This run uses the IHP SG13G2 PDK with a modified .lib file. The gates' delay, capacitance and power values were changed, so the results differ from those of the original IHP SG13G2. The other PDK files (.lef, .gds, wire RC) are unchanged.

--- src/rtl/pwm_channel_scheduler.sv ---
// pwm_channel_scheduler: queues decoded UART channel commands, drives the
// per-channel PWM enables and emits one status record per command and per
// channel completion.
// Optional feature macro: SCHED_WATCHDOG_EN adds a per-channel enable watchdog
// that reports code 0xE4.

package pwm_channel_scheduler_pkg;
    typedef struct packed {
        logic [7:0] ch;
        logic [1:0] op;
    } sched_cmd_t;

    typedef enum logic [1:0] {ST_IDLE, ST_DECODE, ST_ARM, ST_RESP} sched_state_t;

    localparam logic [1:0] OP_START = 2'd0;
    localparam logic [1:0] OP_STOP  = 2'd1;

    localparam logic [7:0] CODE_STARTED = 8'h00;
    localparam logic [7:0] CODE_STOPPED = 8'h01;
    localparam logic [7:0] CODE_DONE    = 8'h02;
    localparam logic [7:0] CODE_IDLE    = 8'h03;
    localparam logic [7:0] CODE_ACTIVE  = 8'h04;
    localparam logic [7:0] CODE_BAD_CH  = 8'hE1;
    localparam logic [7:0] CODE_BUSY    = 8'hE2;
    localparam logic [7:0] CODE_ARM_TO  = 8'hE3;
`ifdef SCHED_WATCHDOG_EN
    localparam logic [7:0] CODE_WDOG    = 8'hE4;
`endif
endpackage

module pwm_channel_scheduler
    import pwm_channel_scheduler_pkg::*;
#(
    parameter int unsigned _NUM_CHANNELS = 3,
    parameter int unsigned _FIFO_DEPTH   = 4,
    parameter int unsigned _ARM_TO       = 16,
    parameter int unsigned _WDOG_W       = 24
) (
    input  logic                     clk_50M,
    input  logic                     rst,
    input  logic                     cmd_valid,
    output logic                     cmd_ready,
    input  logic [7:0]               cmd_ch,
    input  logic [1:0]               cmd_op,
    input  logic [_NUM_CHANNELS-1:0] ch_busy,
    input  logic [_NUM_CHANNELS-1:0] ch_valid,
    output logic [_NUM_CHANNELS-1:0] ch_en,
    output logic                     stat_valid,
    input  logic                     stat_ready,
    output logic [7:0]               stat_ch,
    output logic [7:0]               stat_code,
    output logic [2:0]               fifo_level
);
    localparam int unsigned PTR_W = (_FIFO_DEPTH > 1) ? $clog2(_FIFO_DEPTH) : 1;
    localparam int unsigned CNT_W = PTR_W + 1;
    localparam int unsigned IDX_W = (_NUM_CHANNELS > 1) ? $clog2(_NUM_CHANNELS) : 1;
    localparam int unsigned ARM_W = (_ARM_TO > 1) ? $clog2(_ARM_TO) : 1;

    sched_state_t             state_q, state_d;
    sched_cmd_t               cmd_q, cmd_d, cmd_in;
    sched_cmd_t               mem_q [_FIFO_DEPTH];
    logic [PTR_W-1:0]         wr_ptr_q, rd_ptr_q;
    logic [CNT_W-1:0]         count_q;
    logic [ARM_W-1:0]         arm_cnt_q, arm_cnt_d;
    logic [_NUM_CHANNELS-1:0] ch_en_q, ch_en_d;
    logic [_NUM_CHANNELS-1:0] pend_done_q, pend_done_d;
    logic [IDX_W-1:0]         rr_q, rr_d;
    logic                     stat_valid_q, stat_valid_d;
    logic [7:0]               stat_ch_q, stat_ch_d;
    logic [7:0]               stat_code_q, stat_code_d;
    logic                     fifo_full, fifo_empty, push, pop_c;
    logic [IDX_W-1:0]         cmd_idx, rep_idx;
    logic [IDX_W:0]           done_pick, rep_pick;

    // Round-robin pick: {hit, index} of the first set flag at or after ptr.
    function automatic logic [IDX_W:0] rr_pick(input logic [_NUM_CHANNELS-1:0] flags,
                                               input logic [IDX_W-1:0] ptr);
        logic             hit;
        logic [IDX_W-1:0] idx;
        int               j;
        hit = 1'b0;
        idx = '0;
        for (int k = 0; k < int'(_NUM_CHANNELS); k++) begin
            j = int'(ptr) + k;
            if (j >= int'(_NUM_CHANNELS)) j = j - int'(_NUM_CHANNELS);
            if (!hit && flags[IDX_W'(j)]) begin
                hit = 1'b1;
                idx = IDX_W'(j);
            end
        end
        return {hit, idx};
    endfunction

    assign fifo_full   = (count_q == CNT_W'(_FIFO_DEPTH));
    assign fifo_empty  = (count_q == '0);
    assign push        = cmd_valid & ~fifo_full;
    assign cmd_in.ch   = cmd_ch;
    assign cmd_in.op   = cmd_op;
    assign cmd_idx     = IDX_W'(cmd_q.ch);
    assign done_pick   = rr_pick(pend_done_q, rr_q);

`ifdef SCHED_WATCHDOG_EN
    logic [_WDOG_W-1:0]       wdog_q [_NUM_CHANNELS];
    logic [_NUM_CHANNELS-1:0] pend_wdog_q, pend_wdog_d, wdog_hit_c;
    logic [IDX_W:0]           wdog_pick;
    logic                     rep_wdog;

    assign wdog_pick = rr_pick(pend_wdog_q, rr_q);
    assign rep_wdog  = wdog_pick[IDX_W];
    assign rep_pick  = rep_wdog ? wdog_pick : done_pick;

    // Watchdog expiry: counter saturated while the channel is still enabled.
    always_comb begin
        for (int i = 0; i < int'(_NUM_CHANNELS); i++) begin
            wdog_hit_c[i] = ch_en_q[i] && (wdog_q[i] == '1);
        end
    end

    // Per-channel enable-time counters, cleared whenever the enable is low.
    always_ff @(posedge clk_50M or posedge rst) begin
        if (rst) begin
            for (int i = 0; i < int'(_NUM_CHANNELS); i++) wdog_q[i] <= '0;
        end else begin
            for (int i = 0; i < int'(_NUM_CHANNELS); i++) begin
                if (!ch_en_q[i])          wdog_q[i] <= '0;
                else if (wdog_q[i] != '1) wdog_q[i] <= wdog_q[i] + _WDOG_W'(1);
            end
        end
    end
`else
    assign rep_pick = done_pick;
`endif

    assign rep_idx = rep_pick[IDX_W-1:0];

    // Command FIFO storage (no reset needed, occupancy is tracked by count_q).
    always_ff @(posedge clk_50M) begin
        if (push) mem_q[wr_ptr_q] <= cmd_in;
    end

    // Command FIFO pointers and occupancy.
    always_ff @(posedge clk_50M or posedge rst) begin
        if (rst) begin
            wr_ptr_q <= '0;
            rd_ptr_q <= '0;
            count_q  <= '0;
        end else begin
            if (push)  wr_ptr_q <= wr_ptr_q + PTR_W'(1);
            if (pop_c) rd_ptr_q <= rd_ptr_q + PTR_W'(1);
            if (push && !pop_c)      count_q <= count_q + CNT_W'(1);
            else if (!push && pop_c) count_q <= count_q - CNT_W'(1);
        end
    end

    // Scheduler state and output registers.
    always_ff @(posedge clk_50M or posedge rst) begin
        if (rst) begin
            state_q      <= ST_IDLE;
            cmd_q        <= '0;
            arm_cnt_q    <= '0;
            ch_en_q      <= '0;
            pend_done_q  <= '0;
            rr_q         <= '0;
            stat_valid_q <= 1'b0;
            stat_ch_q    <= '0;
            stat_code_q  <= '0;
`ifdef SCHED_WATCHDOG_EN
            pend_wdog_q  <= '0;
`endif
        end else begin
            state_q      <= state_d;
            cmd_q        <= cmd_d;
            arm_cnt_q    <= arm_cnt_d;
            ch_en_q      <= ch_en_d;
            pend_done_q  <= pend_done_d;
            rr_q         <= rr_d;
            stat_valid_q <= stat_valid_d;
            stat_ch_q    <= stat_ch_d;
            stat_code_q  <= stat_code_d;
`ifdef SCHED_WATCHDOG_EN
            pend_wdog_q  <= pend_wdog_d;
`endif
        end
    end

    // Next-state: completions first, then FSM actions (a stop overrides a completion).
    always_comb begin
        state_d      = state_q;
        cmd_d        = cmd_q;
        arm_cnt_d    = arm_cnt_q;
        ch_en_d      = ch_en_q;
        pend_done_d  = pend_done_q;
        rr_d         = rr_q;
        stat_valid_d = stat_valid_q;
        stat_ch_d    = stat_ch_q;
        stat_code_d  = stat_code_q;
        pop_c        = 1'b0;
`ifdef SCHED_WATCHDOG_EN
        pend_wdog_d  = pend_wdog_q | wdog_hit_c;
        ch_en_d      = ch_en_d & ~wdog_hit_c;
`endif

        for (int i = 0; i < int'(_NUM_CHANNELS); i++) begin
            if (ch_valid[i] && ch_en_q[i]) begin
                ch_en_d[i]     = 1'b0;
                pend_done_d[i] = 1'b1;
            end
        end

        case (state_q)
            ST_IDLE: begin
                if (rep_pick[IDX_W]) begin
`ifdef SCHED_WATCHDOG_EN
                    if (rep_wdog) begin
                        pend_wdog_d[rep_idx] = 1'b0;
                        stat_code_d          = CODE_WDOG;
                    end else
`endif
                    begin
                        pend_done_d[rep_idx] = 1'b0;
                        stat_code_d          = CODE_DONE;
                    end
                    stat_valid_d = 1'b1;
                    stat_ch_d    = 8'(rep_idx);
                    rr_d         = (rep_idx == IDX_W'(_NUM_CHANNELS - 1)) ? '0
                                                                          : rep_idx + IDX_W'(1);
                    state_d      = ST_RESP;
                end else if (!fifo_empty) begin
                    pop_c   = 1'b1;
                    cmd_d   = mem_q[rd_ptr_q];
                    state_d = ST_DECODE;
                end
            end
            ST_DECODE: begin
                stat_valid_d = 1'b1;
                stat_ch_d    = cmd_q.ch;
                state_d      = ST_RESP;
                if (cmd_q.ch >= 8'(_NUM_CHANNELS)) begin
                    stat_code_d = CODE_BAD_CH;
                end else if (cmd_q.op == OP_START) begin
                    if (ch_en_q[cmd_idx] || ch_busy[cmd_idx]) begin
                        stat_code_d = CODE_BUSY;
                    end else begin
                        ch_en_d[cmd_idx] = 1'b1;
                        arm_cnt_d        = '0;
                        stat_valid_d     = 1'b0;
                        state_d          = ST_ARM;
                    end
                end else if (cmd_q.op == OP_STOP) begin
                    ch_en_d[cmd_idx]     = 1'b0;
                    pend_done_d[cmd_idx] = 1'b0;
`ifdef SCHED_WATCHDOG_EN
                    pend_wdog_d[cmd_idx] = 1'b0;
`endif
                    stat_code_d          = CODE_STOPPED;
                end else begin
                    stat_code_d = (ch_en_q[cmd_idx] || ch_busy[cmd_idx]) ? CODE_ACTIVE
                                                                         : CODE_IDLE;
                end
            end
            ST_ARM: begin
                if (ch_busy[cmd_idx]) begin
                    stat_valid_d = 1'b1;
                    stat_ch_d    = cmd_q.ch;
                    stat_code_d  = CODE_STARTED;
                    state_d      = ST_RESP;
                end else if (arm_cnt_q == ARM_W'(_ARM_TO - 1)) begin
                    ch_en_d[cmd_idx] = 1'b0;
                    stat_valid_d     = 1'b1;
                    stat_ch_d        = cmd_q.ch;
                    stat_code_d      = CODE_ARM_TO;
                    state_d          = ST_RESP;
                end else begin
                    arm_cnt_d = arm_cnt_q + ARM_W'(1);
                end
            end
            ST_RESP: begin
                if (stat_ready) begin
                    stat_valid_d = 1'b0;
                    state_d      = ST_IDLE;
                end
            end
            default: state_d = ST_IDLE;
        endcase
    end

    assign cmd_ready  = ~fifo_full;
    assign ch_en      = ch_en_q;
    assign stat_valid = stat_valid_q;
    assign stat_ch    = stat_ch_q;
    assign stat_code  = stat_code_q;
    assign fifo_level = 3'(count_q);

endmodule
--- config.mk ---
export PLATFORM = ihp-sg13g2
export DESIGN_NAME = pwm_channel_scheduler
export DESIGN_NICKNAME = d
export VERILOG_FILES = /design/src/rtl/pwm_channel_scheduler.sv
export SDC_FILE = /design/constraint.sdc
export NUM_CORES = 1
export LEC_CHECK = 0
export ABC_AREA = 1
export BUFFER_PORTS_ARGS = -buffer_cell sg13g2_buf_4
export CAP_MARGIN = 5
export CORE_MARGIN = 22
export CORE_UTILIZATION = 55
export CTS_CLUSTER_SIZE = 7
export DETAILED_ROUTE_END_ITERATION = 7
export LIB_FILES = /design/modified/sg13g2_stdcell_typ_1p20V_25C.lib
export PLACE_DENSITY = 0.77
export SKIP_LAST_GASP = 1
export SYNTH_ARGS = -nofsm -noshare
export SYNTH_HDL_FRONTEND = slang
export SYNTH_SLANG_ARGS = --single-unit
--- constraint.sdc ---
create_clock -name clk_50M -period 1.9 [get_ports clk_50M]
set_clock_uncertainty 0.05 [all_clocks]
set_input_delay 0 -clock clk_50M [delete_from_list [all_inputs] [get_ports clk_50M]]
set_output_delay 0 -clock clk_50M [all_outputs]
set_load 0.05 [all_outputs]
--- ihp-sg13g2_excerpts/config.mk ---
# From ihp-sg13g2/config.mk (excerpt)
# A value set with ?= is a default, which the design's own settings replace.
export DONT_USE_CELLS += \
sg13g2_lgcp_1 \
sg13g2_sighold \
sg13g2_slgcp_1 \
sg13g2_dfrbp_2
export CORE_MARGIN ?= 17.5
export PLACE_DENSITY ?= 0.65
export MIN_ROUTING_LAYER    ?= Metal2
export MAX_ROUTING_LAYER    ?= Metal5
--- ihp-sg13g2_excerpts/tech.lef ---
# From ihp-sg13g2/lef/sg13g2_tech.lef (excerpt)
LAYER Metal2
  TYPE ROUTING ;
  DIRECTION VERTICAL ;
  PITCH 0.48 ;
  WIDTH 0.20 ;
END Metal2
LAYER Metal3
  TYPE ROUTING ;
  DIRECTION HORIZONTAL ;
  PITCH 0.42 ;
  WIDTH 0.20 ;
END Metal3
LAYER Metal4
  TYPE ROUTING ;
  DIRECTION VERTICAL ;
  PITCH 0.48 ;
  WIDTH 0.20 ;
END Metal4
LAYER Metal5
  TYPE ROUTING ;
  DIRECTION HORIZONTAL ;
  PITCH 0.42 ;
  WIDTH 0.20 ;
END Metal5
# From ihp-sg13g2/lef/sg13g2_stdcell.lef (excerpt)
SITE CoreSite
  CLASS CORE ;
  SIZE 0.48 BY 3.78 ;
END CoreSite
--- ihp-sg13g2_excerpts/setRC.tcl ---
# From ihp-sg13g2/setRC.tcl (excerpt)
# kohm/um and pF/um, for estimates until the routed wires are extracted.
set_layer_rc -layer Metal2 -resistance 2.53519E-03 -capacitance 1.69121E-04
set_layer_rc -layer Metal3 -resistance 1.54329E-03 -capacitance 1.82832E-04
set_layer_rc -layer Metal4 -resistance 6.31424E-04 -capacitance 1.66454E-04
set_layer_rc -layer Metal5 -resistance 6.84051E-04 -capacitance 8.57431E-05
set_wire_rc -signal -resistance 2.07259E-03 -capacitance 1.73072E-04
set_wire_rc -clock -resistance 2.48603E-03 -capacitance 1.44812E-04
--- ihp-sg13g2_excerpts/modified/cells.lib ---
/* Modified .lib (not the original IHP SG13G2 values) */
/* Excerpt of the modified library that the flow read. Cells: for some kinds of gate, the type with
   the most instances after synthesis of the first run. It also covers part of the worst setup path
   after layout of the first run. Delay tables are given for some arcs of that path, cut to the rows
   and columns near its slews and loads. Of an arc's conditions, only those that set its delay on
   the path are kept. Further tables are examples, with their first few index points only.
   Everything else is left out. */
/* /design/modified/sg13g2_stdcell_typ_1p20V_25C.lib (modified) */
library (sg13g2_stdcell_typ_1p20V_25C) {
  delay_model : table_lookup;
  capacitive_load_unit (1,pf);
  leakage_power_unit : "1pW";
  time_unit : "1ns";
  voltage_unit : "1V";
  nom_voltage : 1.2;
  power_lut_template (POWER_7x7ds1) {
    variable_1 : input_transition_time;
    variable_2 : total_output_net_capacitance;
  }
  lu_table_template (TIMING_DELAY_7x7ds1) {
    variable_1 : input_net_transition;
    variable_2 : total_output_net_capacitance;
  }
  power_lut_template (passive_POWER_7x1ds1) {
    variable_1 : input_transition_time;
  }
  cell (sg13g2_a21oi_1) {
    area : 9.072;
    cell_leakage_power : 171.716;
    pin (Y) {
      direction : "output";
      function : "!((A1*A2)+B1)";
      timing () {
        related_pin : "B1";
        timing_sense : negative_unate;
        timing_type : combinational;
        when : "(A1 * !A2)";
        cell_rise (TIMING_DELAY_7x7ds1) {
          index_1 ("0.0186, 0.0966");
          index_2 ("0.001, 0.0234");
          values ( \
            "0.0415967, 0.167209", \
            "0.0671857, 0.200332" \
          );
        }
      }
      internal_power () {
        related_pin : "B1";
        rise_power (POWER_7x7ds1) {
          index_1 ("0.0186, 0.0966, 0.174");
          index_2 ("0.001, 0.0234, 0.039");
          values ( \
            "0.00176382, 0.00211574, 0.00208328", \
            "0.00171707, 0.00192001, 0.00195778", \
            "0.00183819, 0.0018598, 0.0019066" \
          );
        }
      }
    }
    pin (A1) {
      direction : "input";
      capacitance : 0.00337559;
    }
    pin (A2) {
      direction : "input";
      capacitance : 0.00341543;
    }
    pin (B1) {
      direction : "input";
      capacitance : 0.00322368;
    }
  }
  cell (sg13g2_and2_1) {
    area : 9.072;
    cell_leakage_power : 161.004;
    pin (X) {
      direction : "output";
      function : "(A*B)";
      timing () {
        related_pin : "A";
        timing_sense : positive_unate;
        timing_type : combinational;
        cell_rise (TIMING_DELAY_7x7ds1) {
          index_1 ("0.0186, 0.0966");
          index_2 ("0.001, 0.0234, 0.039");
          values ( \
            "0.0636456, 0.129679, 0.171634", \
            "0.0945477, 0.161515, 0.203397" \
          );
        }
      }
    }
    pin (A) {
      direction : "input";
      capacitance : 0.00221203;
    }
    pin (B) {
      direction : "input";
      capacitance : 0.00220642;
    }
  }
  cell (sg13g2_buf_1) {
    area : 7.2576;
    cell_leakage_power : 103.698;
    pin (X) {
      direction : "output";
      function : "A";
      timing () {
        related_pin : "A";
        timing_sense : positive_unate;
        timing_type : combinational;
        cell_rise (TIMING_DELAY_7x7ds1) {
          index_1 ("0.0186, 0.0966, 0.174");
          index_2 ("0.0234, 0.039");
          values ( \
            "0.0980178, 0.135057", \
            "0.126844, 0.163944", \
            "0.145162, 0.182192" \
          );
        }
      }
    }
    pin (A) {
      direction : "input";
      capacitance : 0.00230866;
    }
  }
  cell (sg13g2_buf_2) {
    area : 9.072;
    pin (X) {
      direction : "output";
      function : "A";
      timing () {
        related_pin : "A";
        timing_sense : positive_unate;
        timing_type : combinational;
        cell_rise (TIMING_DELAY_7x7ds1) {
          index_1 ("0.174, 0.3294");
          index_2 ("0.001, 0.0468");
          values ( \
            "0.100073, 0.161865", \
            "0.129873, 0.195259" \
          );
        }
      }
    }
    pin (A) {
      direction : "input";
      capacitance : 0.00267165;
    }
  }
  cell (sg13g2_dfrbpq_1) {
    area : 48.9888;
    cell_leakage_power : 597.304;
    pin (Q) {
      direction : "output";
      function : "IQ";
      timing () {
        related_pin : "CLK";
        timing_sense : non_unate;
        timing_type : rising_edge;
        cell_rise (TIMING_DELAY_7x7ds1) {
          index_1 ("0.0186, 0.0966, 0.174");
          index_2 ("0.001, 0.0234");
          values ( \
            "0.157875, 0.223772", \
            "0.195822, 0.262299", \
            "0.221748, 0.288102" \
          );
        }
      }
    }
    pin (CLK) {
      direction : "input";
      capacitance : 0.00312974;
      internal_power () {
        rise_power (passive_POWER_7x1ds1) {
          index_1 ("0.0186, 0.0966");
          values ( \
            "0.00927931, 0.00895482" \
          );
        }
      }
    }
    pin (D) {
      direction : "input";
      capacitance : 0.00160417;
    }
    pin (RESET_B) {
      direction : "input";
      capacitance : 0.00574793;
    }
    ff (IQ,IQN) {
      clear : "RESET_B'";
      clocked_on : "CLK";
      next_state : "D";
    }
  }
  cell (sg13g2_inv_1) {
    area : 5.4432;
    cell_leakage_power : 67.4134;
    pin (Y) {
      direction : "output";
      function : "!(A)";
      timing () {
        related_pin : "A";
        timing_sense : negative_unate;
        timing_type : combinational;
        cell_rise (TIMING_DELAY_7x7ds1) {
          index_1 ("0.0186, 0.0966, 0.174");
          index_2 ("0.001, 0.0234, 0.039");
          values ( \
            "0.0261172, 0.107819, 0.162734", \
            "0.0505884, 0.161771, 0.218874", \
            "0.0628133, 0.204508, 0.268271" \
          );
        }
      }
    }
    pin (A) {
      direction : "input";
      capacitance : 0.00260938;
    }
  }
  cell (sg13g2_mux2_1) {
    area : 18.144;
    cell_leakage_power : 214.315;
    pin (X) {
      direction : "output";
      function : "(!S*A0)+(S*A1)";
      timing () {
        related_pin : "A0";
        timing_sense : positive_unate;
        timing_type : combinational;
        cell_rise (TIMING_DELAY_7x7ds1) {
          index_1 ("0.0186, 0.0966, 0.174");
          index_2 ("0.001, 0.0234");
          values ( \
            "0.0769849, 0.1458", \
            "0.111591, 0.18073", \
            "0.13514, 0.20515" \
          );
        }
      }
    }
    pin (A0) {
      direction : "input";
      capacitance : 0.00222444;
    }
    pin (A1) {
      direction : "input";
      capacitance : 0.00230769;
    }
    pin (S) {
      direction : "input";
      capacitance : 0.00404025;
    }
  }
  cell (sg13g2_nand2_1) {
    area : 7.2576;
    cell_leakage_power : 86.9328;
    pin (Y) {
      direction : "output";
      function : "!(A*B)";
      timing () {
        related_pin : "A";
        timing_sense : negative_unate;
        timing_type : combinational;
        cell_rise (TIMING_DELAY_7x7ds1) {
          index_1 ("0.0186, 0.0966");
          index_2 ("0.001, 0.0234");
          values ( \
            "0.0345314, 0.132028", \
            "0.0664325, 0.19686" \
          );
        }
      }
    }
    pin (A) {
      direction : "input";
      capacitance : 0.00271277;
    }
    pin (B) {
      direction : "input";
      capacitance : 0.00279943;
    }
  }
  cell (sg13g2_nor2_1) {
    area : 7.2576;
    cell_leakage_power : 110.288;
    pin (Y) {
      direction : "output";
      function : "!(A+B)";
      timing () {
        related_pin : "A";
        timing_sense : negative_unate;
        timing_type : combinational;
        cell_fall (TIMING_DELAY_7x7ds1) {
          index_1 ("0.0186, 0.0966, 0.174");
          index_2 ("0.001, 0.0234");
          values ( \
            "0.0228838, 0.0697601", \
            "0.0468074, 0.112155", \
            "0.0605267, 0.144367" \
          );
        }
      }
      internal_power () {
        related_pin : "B";
        rise_power (POWER_7x7ds1) {
          index_1 ("0.0186, 0.0966, 0.174");
          index_2 ("0.001, 0.0234");
          values ( \
            "0.00255497, 0.00303285", \
            "0.00245955, 0.00274313", \
            "0.0026358, 0.00271783" \
          );
        }
      }
    }
    pin (A) {
      direction : "input";
      capacitance : 0.00334475;
    }
    pin (B) {
      direction : "input";
      capacitance : 0.00321097;
    }
  }
  cell (sg13g2_o21ai_1) {
    area : 9.072;
    cell_leakage_power : 101.312;
    pin (Y) {
      direction : "output";
      function : "!((A1+A2)*B1)";
      timing () {
        related_pin : "A1";
        timing_sense : negative_unate;
        timing_type : combinational;
        cell_rise (TIMING_DELAY_7x7ds1) {
          index_1 ("0.0186, 0.0966");
          index_2 ("0.001, 0.0234, 0.039");
          values ( \
            "0.100262, 0.33544, 0.496476", \
            "0.143022, 0.384048, 0.545508" \
          );
        }
      }
    }
    pin (A1) {
      direction : "input";
      capacitance : 0.00273096;
    }
    pin (A2) {
      direction : "input";
      capacitance : 0.00270589;
    }
    pin (B1) {
      direction : "input";
      capacitance : 0.0025998;
    }
  }
  cell (sg13g2_tiehi) {
    area : 7.2576;
    cell_leakage_power : 83.6152;
    pin (L_HI) {
      direction : "output";
      function : "1";
    }
  }
  cell (sg13g2_xnor2_1) {
    area : 14.5152;
    cell_leakage_power : 175.29;
    pin (Y) {
      direction : "output";
      function : "!(A^B)";
      timing () {
        related_pin : "A";
        timing_sense : non_unate;
        timing_type : combinational;
        cell_rise (TIMING_DELAY_7x7ds1) {
          index_1 ("0.0186, 0.0966, 0.174");
          index_2 ("0.001, 0.0234, 0.039");
          values ( \
            "0.0538521, 0.184551, 0.273584", \
            "0.0811184, 0.216397, 0.30579", \
            "0.0980567, 0.243903, 0.334069" \
          );
        }
      }
    }
    pin (A) {
      direction : "input";
      capacitance : 0.00517205;
    }
    pin (B) {
      direction : "input";
      capacitance : 0.00468125;
    }
  }
}
Results with the modified .lib:
# The excerpt's cells in the synthesized netlist of the first run

Cells by type:

| cell type                     | number | area of all instances (um^2) |
|---|---|---|
| nor2_1                        | 144    | 1,045.1 |
| dfrbpq_1                      | 84     | 4,115.1 |
| inv_1                         | 74     | 402.8 |
| a21oi_1                       | 71     | 644.1 |
| buf_1                         | 21     | 152.4 |
| nand2_1                       | 13     | 94.3 |
| xnor2_1                       | 7      | 101.6 |
| and2_1                        | 6      | 54.4 |
| o21ai_1                       | 2      | 18.1 |
| mux2_1                        | 1      | 18.1 |
| buf_2                         | 1      | 9.1 |
| tiehi                         | 1      | 7.3 |
| types not in the excerpt (20) | 106    | 1,084.8 |
| all cells                     | 531    | 7,747.3 |

# Slew, load and delay along the final worst setup path of the first run

Loads are pin plus wire capacitance. Wire resistance can move a delay away from a plain table lookup.

Kind: register to register
Clock arrival at the launching flip-flop: 0.2824 ns

Arc by arc:

| cell type | arc      | edge in and out | input wire delay (ns) | input slew (ns) | fanout | load capacitance (pF) | arc delay (ns) |
|---|---|---|---|---|---|---|---|
| dfrbpq_1  | CLK -> Q | rise -> rise    | 0.0000                | 0.0283          | 4      | 0.0212                | 0.2218 |
| nor2_1    | A -> Y   | rise -> fall    | 0.0003                | 0.0940          | 3      | 0.0104                | 0.0730 |
| nand2_1   | A -> Y   | fall -> rise    | 0.0001                | 0.0494          | 2      | 0.0103                | 0.0932 |
| and2_1    | A -> X   | rise -> rise    | 0.0001                | 0.0932          | 5      | 0.0204                | 0.1510 |
| nand2_1   | A -> Y   | rise -> fall    | 0.0002                | 0.0896          | 3      | 0.0138                | 0.1734 |
| nor2_1    | B -> Y   | fall -> rise    | 0.0001                | 0.1476          | 7      | 0.0322                | 0.2511 |
| buf_2     | A -> X   | rise -> rise    | 0.0004                | 0.2548          | 5      | 0.0197                | 0.1415 |
| buf_1     | A -> X   | rise -> rise    | 0.0003                | 0.0487          | 8      | 0.0336                | 0.1332 |
| nor2_1    | B -> Y   | rise -> fall    | 0.0004                | 0.1212          | 1      | 0.0040                | 0.0529 |
| a21oi_1   | B1 -> Y  | fall -> rise    | 0.0000                | 0.0347          | 1      | 0.0045                | 0.0667 |

Arrival time: 1.6419 ns
Data required time: 2.0084 ns
Setup slack: 0.3665 ns

Results with the modified .lib:
==> results of run 1 <==
==> layer usage <==
metal   part of all wire  GRT usage  vias up
Metal1                 -          -     1962
Metal2              0.56      0.196     1623
Metal3              0.41      0.111       88
Metal4             0.029          0        0
Metal5                 0          0        -
==> cell families (layout without fill, tap and decap cells) <==
| logic type | count (synthesis) | in the layout | share of synthesized area |
|---|---|---|---|
| AO/OA/AOI/OAI | 86 | 86 | 0.106 |
| XOR/XNOR | 8 | 8 | 0.0150 |
| buffers and inverters | 103 | 197 | 0.0852 |
| flip-flops | 84 | 84 | 0.531 |
| multiplexers | 1 | 1 | 0.00234 |
| other | 2 | 42 | 0.00187 |
| AND/OR/NAND/NOR | 247 | 247 | 0.258 |
==> metrics by stage <==
step	worst slack (ns)	cells
after CTS	0.372	665
final	0.367	665
after floorplan	0.289	571
after detailed placement	0.388	621
after global routing	0.192	665
after global placement	0.495	621
==> final timing paths <==
kind,slack [ns],depth (start not counted),end
setup / recovery,0.37,9,mem_q[3][6]$_DFFE_PP_
hold / removal,0.06,2,fifo_level[2]$_DFFE_PP0P_
setup reg to reg,0.37,9,mem_q[3][6]$_DFFE_PP_
hold reg to reg,0.24,2,arm_cnt_q[3]$_DFFE_PP0P_
max in group asynchronous,1.30,4,stat_ch[2]$_DFFE_PP0P_
min in group clk_50M,0.13,8,stat_code[0]$_DFFE_PP0P_
==> cell type report <==
type / count / area (um^2) / share of cell area
timing repair buffer: 90 / 1090 / 0.115
inverter: 78 / 446 / 0.0471
multi-input combinational: 342 / 2960 / 0.312
sequential: 84 / 4120 / 0.434
tie: 42 / 305 / 0.0322
clock buffer: 29 / 566 / 0.0597
==> repair_timing <==
item,in CTS,in global routing
hold endpoints to repair,48,0
hold buffers,15,0
setup buffers,0,0
endpoints found under the setup margin,0,0
==> state kept, by name, indices dropped and copies added, names as in the netlist <==
signal       count
fifo_level       3
pend_done_q      3
rd_ptr_q         2
stat_ch          8
stat_valid       1
arm_cnt_q        4
cmd_idx          2
wr_ptr_q         2
stat_code        4
ch_en            3
mem_q           40
rr_q             2
cmd_q            8
state_q          2
==> synth_stat cells <==
library cell    n  area share
nor4_1          2      0.0028
nor2b_2         3      0.0049
nor3_1         53       0.062
inv_4           1      0.0014
and2_1          6      0.0070
inv_1          74       0.052
buf_4           2      0.0037
buf_1          21       0.020
nor2_1        144        0.13
inv_8           1      0.0023
tiehi           1     0.00094
a21oi_1        71       0.083
nor2b_1        13       0.015
nor2_2          6      0.0084
and3_1          1      0.0016
buf_8           1      0.0030
a21oi_2         2      0.0037
a221oi_1        1      0.0019
inv_2           2      0.0019
xnor2_1         7       0.013
tielo           1     0.00094
nand3_1         1      0.0012
buf_2           1      0.0012
nand2_2         4      0.0056
a21o_1          5      0.0082
xor2_1          1      0.0019
nand2_1        13       0.012
a22oi_1         5      0.0070
dfrbpq_1       84        0.53
nor3_2          1      0.0021
o21ai_1         2      0.0023
mux2_1          1      0.0023
==> worst max-delay path, stage by stage, from the launching register on <==
cell and delay (ns):
dfrbpq_1 0.22, nor2_1 0.07, nand2_1 0.09, and2_1 0.15, nand2_1 0.17, nor2_1 0.25
buf_2 0.14, buf_1 0.13, nor2_1 0.05, a21oi_1 0.07
==> where the power goes <==
group	total (mW)	switching, mW	internal [mW]
clock	1.42	0.508	0.910
sequential	3.22	0.318	2.90
combinational	2.37	1.44	0.923
total	7.01	2.27	4.73
==> results.cfg, run 1 <==
[global_route]
grt_max_degree = 17
antenna_found_initial = 0
grt_pass1_wl_mm = 22.5
track_usage = 0.0740
grt_pass1_vias = 3741
overflow = 0

[routing]
viasPerCell = 5.52
drc = 0
metal4_length_um = 391
drt_first_pass_iters = 6
wire_per_inst_um = 20.4
ant_nets = 0
drtIter0Drc = 192
num_vias = 3673
wl_metal3_mm = 5.62
routed_wl_mm = 13.6
drt-metal2-wl_mm = 7.55

[final_layout]
final_cell_mix = nor2_1 (144), dfrbpq_1 (84), inv_1 (74)
design_area_um2 = 9480
drive_gt1_frac = 0.137
area_growth_pct = 22.3
final_nets = 675
num_antenna_cells = 0
mostFrequentLayoutCell = nor2_1
fillers = 702
fin_util = 0.682

[synth]
syn_area_um2 = 7750
yosys_warnings = 1
ys_ff_latch = 84
syn_inst = 531
synth_cell_types = 32
synth_area_per_cell_um2 = 14.6
synth_seq_area_share = 0.531

[sta]
tns_ns = 0
drv_slew = 0
timing.final.crit_period_ns = 1.53
hold_viol = 0
timing.fmax_ghz = 0.652
slew_headroom = 0.881
fin_crit_sh = 0.807
drv_fanout = 1
hold_slack_ns = 0.0586
worst_pin_slew_ns = 0.299
setup_viol = 0
rsz0062_at_grt = no

[worst_setup_path]
crit_required_ns = 2.01
cp_max_fo = 8
critPathKind = register to register
cp-end-kind = register
arrival_ns = 1.64
r2r-start = fifo_level[0]$_DFFE_PP0P_
startpoint_type = register
crit_path_start = fifo_level[0]$_DFFE_PP0P_

[floorplan]
initial_utilization = 0.558
die_h_um = 163
num_rows = 31
coreArea_um2 = 13900
die_w_um = 163
design.die.area_um2 = 26500
io_pins = 44
tapCellCount = 0

[clock_network]
cts_resized = 0
cts_tree = built
clk_latency_ns = 0.29
cts_buffers = 17
cts_buffer_depth = 2
cts.sinks = 84
clk_pin_slew_ns = 0.03
htree_levels = 4
cts-root-buf = buf_4

[power_and_ir_drop]
powerDensity_nw_per_um2 = 739
power_mw = 7.01
irDropWorstVdd_mv = 13.1
power_leakage_nw = 438

[place]
placed_area_um2 = 8670
gp_congestion = 0.503
place_hpwl_mm = 10.6
io_buffers = 41

[status]
status = complete, but fails checks
violations = fanout limit

[min_path]
hp-class = primary input to asynchronous set/reset pin

[flow_run]
cap_violations = 0
Power figures use the tool's default switching activity.
==> inputs of run 2 (changes only) <==
--- a/config.mk
+++ b/config.mk
@@ -5,11 +5,11 @@
 export SDC_FILE = /design/constraint.sdc
 export NUM_CORES = 1
 export LEC_CHECK = 0
-export ABC_AREA = 1
+export ABC_AREA = 0
 export BUFFER_PORTS_ARGS = -buffer_cell sg13g2_buf_4
 export CAP_MARGIN = 5
 export CORE_MARGIN = 22
-export CORE_UTILIZATION = 55
+export CORE_UTILIZATION = 52
 export CTS_CLUSTER_SIZE = 7
 export DETAILED_ROUTE_END_ITERATION = 7
 export LIB_FILES = /design/modified/sg13g2_stdcell_typ_1p20V_25C.lib
==> constraint.sdc (replaced) <==
create_clock -name clk_50M -period 1.4 [get_ports clk_50M]
set_clock_uncertainty 0.05 [all_clocks]
set_input_delay 0 -clock clk_50M [delete_from_list [all_inputs] [get_ports clk_50M]]
set_output_delay 0 -clock clk_50M [all_outputs]
set_load 0.05 [all_outputs]
Results with the modified .lib:
==> results.cfg, run 2 <==
[synth]
syn_inst = 337
ys.flop_type = dfrbpq_1
synth_seq_area_share = 0.565
syn_area_um2 = 7280
synthTopCellsByArea = dfrbpq_1 (57%), mux2_1 (15%), mux4_1 (5.2%)
yosys.area.top_type = dfrbpq_1
yosys_warnings = 1
ys_ff_latch = 84
synth_top_area_frac = 0.565
yosys-top-cells-count = dfrbpq_1 (84), mux2_1 (60), nand2_1 (29)
yosysMostFrequentCell = dfrbpq_1
synth_cell_types = 32
synth_area_per_cell_um2 = 21.6

[worst_setup_path]
cp_max_fo = 7
critPathKind = register to register
arrival_ns = 1.44
cp-end-kind = register
crit_required_ns = 1.48
startpoint_type = register

[min_path]
hp-class = primary input to asynchronous set/reset pin

[final_layout]
regMostFlops = mem_q
fillers = 607
num_antenna_cells = 0
final_cell_mix = dfrbpq_1 (79), mux2_1 (60), buf_4 (55)
final_nets = 515
largest_reg_flops = 40
mostFrequentLayoutCell = dfrbpq_1
drive_gt1_frac = 0.185
area_growth_pct = 28.2

[power_and_ir_drop]
irDropWorstVdd_mv = 9.45
power_leakage_nw = 468
internal_power_mw = 7.29
powerDensity_nw_per_um2 = 1080
p_comb_frac = 0.356
seq_power_share = 0.452
switching_share = 0.276
p_switching_mw = 2.78
pwr-share-clk = 0.192

[status]
violations = fanout limit
status = complete, but fails checks

[floorplan]
design.die.area_um2 = 26300
die_w_um = 162
num_rows = 31
tapCellCount = 0
die_h_um = 162
io_pins = 44
initial_utilization = 0.526
coreArea_um2 = 13800

[place]
gp_congestion = 0.506
place_hpwl_mm = 9.71
io_buffers = 41
pre_cts_ws_ns = -0.00487

[global_route]
track_usage = 0.0661
grt_pass1_vias = 3082
grt_pass1_wl_mm = 19.9
grt_max_degree = 17
overflow = 0
antenna_found_initial = 0

[clock_network]
htree_levels = 4
clk_pin_slew_ns = 0.03
cts_tree = built
cts_buffers = 17
clk_latency_ns = 0.28
cts-root-buf = buf_4
cts_buffer_depth = 2
cts.sinks = 84

[routing]
viasPerCell = 5.78
drt_first_pass_iters = 4
drtIter0Drc = 138
routed_wl_mm = 12.5
num_vias = 2936
drc = 0
wire_per_inst_um = 24.5
ant_nets = 0

[sta]
fin_ws_ns = 0.0379
timing.fmax_ghz = 0.734
worst_pin_slew_ns = 0.223
timing.final.crit_period_ns = 1.36
rsz0062_at_grt = yes
hold_slack_ns = 0.0173
drv_fanout = 1
hold_viol = 0
fin_crit_sh = 0.973
setup_viol = 0
drv_slew = 0
slew_headroom = 0.911

[flow_run]
cap_violations = 0
## run 2: changes by cell type after synthesis, moves of 6 or more
cell	change
nor3_1	-49
mux4_1	+10
a21oi_1	-53
nor2_2	-6
buf_1	-10
nand4_1	+8
nand2_1	+16
nor2_1	-135
mux2_1	+59
inv_1	-59
o21ai_1	+18
## run 2: path summary, 6_finish.rpt
kind                                   startpoint                       end  slack, ns  cells past startpoint
max                        cmd_idx[1]$_DFFE_PP0P_    stat_ch[2]$_DFFE_PP0P_       0.04                      7
min in group clk_50M                   ch_busy[1]  arm_cnt_q[0]$_DFFE_PP0P_       0.05                      4
min                                           rst    cmd_idx[1]$_DFFE_PP0P_       0.02                      2
max in group asynchronous                     rst  arm_cnt_q[1]$_DFFE_PP0P_       0.98                      4
min reg2reg                stat_valid$_DFFE_PP0P_    stat_valid$_DFFE_PP0P_       0.26                      2
max reg2reg                cmd_idx[1]$_DFFE_PP0P_    stat_ch[2]$_DFFE_PP0P_       0.04                      7
## run 2: cell type report
cell class | count | area [um^2] | share of cell area
clock buffer | 32 | 588 | 0.0630
inverter | 15 | 81.6 | 0.00875
multi-input combinational | 221 | 2950 | 0.317
sequential | 84 | 4120 | 0.442
tie | 42 | 305 | 0.0327
timing repair buffer | 114 | 1280 | 0.137
## run 2: cell families (layout without fill, tap and decap cells)
family,after synthesis,after routing,share of synthesized area
and+or+nand+nor,92,92,0.117
other,2,42,0.00199
muxes,70,70,0.202
buffers and inverters,30,161,0.0287
xor gates and xnor gates,7,7,0.0140
AOI/OAI and AO/OA,52,52,0.0708
DFF,84,84,0.565
## run 2: power groups by stage
stage	combinational [mW]	sequential [mW]	clock (mW)
floorplan	2.37	4.63	0
global placement	3.38	4.52	0
detailed placement	3.45	4.57	0
CTS	3.50	4.55	1.97
global route	3.87	4.66	2.05
finish	3.58	4.55	1.93
## run 2: stage by stage
stage / std cells / instance area [um^2] / utilization / power, mW / TNS [ns]
after floorplan: 377 / 7570 / - / 7.01 / 0
after global routing: 508 / 9330 / 0.674 / 10.6 / -0.0852
after CTS: 495 / 9210 / 0.666 / 10.0 / -0.00238
final: 508 / 9330 / 0.674 / 10.1 / 0
after global placement: 448 / 8380 / 0.605 / 7.90 / 0
after detailed placement: 448 / 8380 / 0.605 / 8.02 / -0.00487
## run 2: metal layers
metal	wire (um)	GRT usage	vias to the layer above
Metal3	5030	0.0955	76
Metal1	-	-	1568
Metal4	330	0	2
Metal5	2	0	-
Metal2	7100	0.179	1290
## run 2: worst max-delay path, cell delays in order (launching register included)
cell and delay (ns):
dfrbpq_2 0.22, mux2_1 0.19, mux2_1 0.15, o21ai_1 0.20, buf_2 0.13, buf_2 0.09
nand2_1 0.09, o21ai_1 0.08
## run 2: timing repair
action,in CTS,in global routing
setup endpoints to repair,2,44
hold buffers,15,0
setup buffers,0,13
gates resized for setup,1,8
hold endpoints to repair,50,0
gates cloned,0,0
pin swaps,2,9
==> inputs of run 3 (changes only) <==
--- a/config.mk
+++ b/config.mk
@@ -8,6 +8,7 @@
 export ABC_AREA = 0
 export BUFFER_PORTS_ARGS = -buffer_cell sg13g2_buf_4
 export CAP_MARGIN = 5
+export CORE_ASPECT_RATIO = 1.1
 export CORE_MARGIN = 22
 export CORE_UTILIZATION = 52
 export CTS_CLUSTER_SIZE = 7
Results with the modified .lib:
==> results.cfg, run 3 (same netlist as run 2, synthesis figures left out) <==
[min_path]
hp-class = primary input to register

[worst_setup_path]
crit_required_ns = 1.52
crit_path_end = stat_code[0]$_DFFE_PP0P_
arrival_ns = 1.49
cp-end-kind = register
r2r_slack_ns = 0.03
r2r-end = stat_code[0]$_DFFE_PP0P_
startpoint_type = register
cp_max_fo = 3
r2r-start = cmd_q[7]$_DFFE_PP0P_
crit_path_start = cmd_q[7]$_DFFE_PP0P_
ff2ff_path_depth = 5
critPathKind = register to register

[routing]
drt_first_pass_iters = 4
wire_per_inst_um = 24.7
routed_wl_mm = 12.6
ant_nets = 0
drc = 0
drtIter0Drc = 150
num_vias = 2994
viasPerCell = 5.86

[sta]
drv_fanout = 1
slew_headroom = 0.886
setup_viol = 0
timing.fmax_ghz = 0.729
drv_slew = 0
timing.final.crit_period_ns = 1.37
hold_slack_ns = 0.0558
rsz0062_at_grt = yes
fin_crit_sh = 0.980
hold_viol = 0
fin_ws_ns = 0.0283
worst_pin_slew_ns = 0.285

[clock_network]
cts_buffers = 17
htree_levels = 4
cts.sinks = 84
clk_pin_slew_ns = 0.03
cts-root-buf = buf_4
cts_tree = built
cts_buffer_depth = 2
clk_latency_ns = 0.28

[final_layout]
multi_input_area_um2 = 2960
mostFrequentLayoutCell = dfrbpq_1
fin_util = 0.692
final_nets = 521
register_area_um2 = 4120
area_growth_pct = 29.2
largest_reg_flops = 40
drive_gt1_frac = 0.205
design_area_um2 = 9400
fillers = 600
regMostFlops = mem_q
num_antenna_cells = 0
final_cell_mix = dfrbpq_1 (79), mux2_1 (60), buf_4 (57)

[flow_run]
cap_violations = 0

[power_and_ir_drop]
powerDensity_nw_per_um2 = 1070
irDropWorstVdd_mv = 11.9
power_leakage_nw = 433

[floorplan]
die_w_um = 157
tapCellCount = 0
coreArea_um2 = 13600
design.die.area_um2 = 26400
initial_utilization = 0.536
io_pins = 44
die_h_um = 168
num_rows = 32

[place]
io_buffers = 41
place_hpwl_mm = 9.42
placed_area_um2 = 8420
pre_cts_ws_ns = -0.00512
gp_congestion = 0.505

[global_route]
track_usage = 0.0667
grt_pass1_wl_mm = 19.8
antenna_found_initial = 0
grt_max_degree = 17
overflow = 0
grt_pass1_vias = 3066

[status]
status = complete, but fails checks
violations = fanout limit
==> run 3: changes by cell type in the layout (fill, tap and decap cells not counted) <==
cell / change
buf_1: -6
buf_2: +6
buf_4: +2
a21oi_1: -1
a21oi_2: +1
buf_8: +1
nor2_1: -1
nor2_2: +1
==> run 3: worst min path at each step <==
stage                     start                  endpoint  slack [ns]  depth (start not counted)
detailed placement  ch_valid[2]  pend_done_q[2]$_DFF_PP0_        0.14                          3
finish               ch_busy[1]  arm_cnt_q[0]$_DFFE_PP0P_        0.06                          4
global placement    ch_valid[0]  pend_done_q[0]$_DFF_PP0_        0.13                          3
global route         ch_busy[1]  arm_cnt_q[0]$_DFFE_PP0P_        0.05                          4
floorplan           ch_valid[0]  pend_done_q[0]$_DFF_PP0_        0.07                          2
CTS                  ch_busy[1]  arm_cnt_q[0]$_DFFE_PP0P_        0.05                          4
==> run 3: metal layers <==
metal / track usage / vias up / wire length [um]
Metal3: 0.0981 / 70 / 5270
Metal5: 0 / - / 0
Metal1: - / 1567 / -
Metal4: 0.000863 / 0 / 420
Metal2: 0.176 / 1357 / 6940
==> run 3: what timing repair did <==
item	CTS	global route
pin swaps	2	15
setup buffers	3	16
hold endpoints to repair	49	0
hold buffers	15	0
setup endpoints to repair	4	44
gates resized for setup	0	14
==> run 3: stage by stage <==
step / total power [mW] / std cells / setup TNS (ns)
after floorplan: 7.01 / 377 / 0
after global placement: 7.93 / 448 / 0
after detailed placement: 8.03 / 448 / -0.00692
after CTS: 10.0 / 495 / 0
after global routing: 10.6 / 511 / -0.241
final: 10.1 / 511 / 0
==> run 3: worst max-delay path, stage by stage, from the launching register on <==
cell and delay (ns):
dfrbpq_2 0.19, nor4_2 0.19, nand3_1 0.26, o21ai_1 0.24
nand3_1 0.19, mux2_1 0.14
==> run 3: final cells by class <==
| type | instances | area share |
|---|---|---|
| flip-flops and latches | 84 | 0.439 |
| multi-input cells | 221 | 0.315 |
| repair buffers | 120 | 0.145 |
| clock buffers | 29 | 0.0602 |
| tie cells | 42 | 0.0324 |
| inverters | 15 | 0.00868 |
==> run 3: report_power, final <==
part / internal, mW / switching [mW]
combinational: 2.04 / 1.59
sequential: 4.04 / 0.508
clock: 1.23 / 0.683
total: 7.32 / 2.78
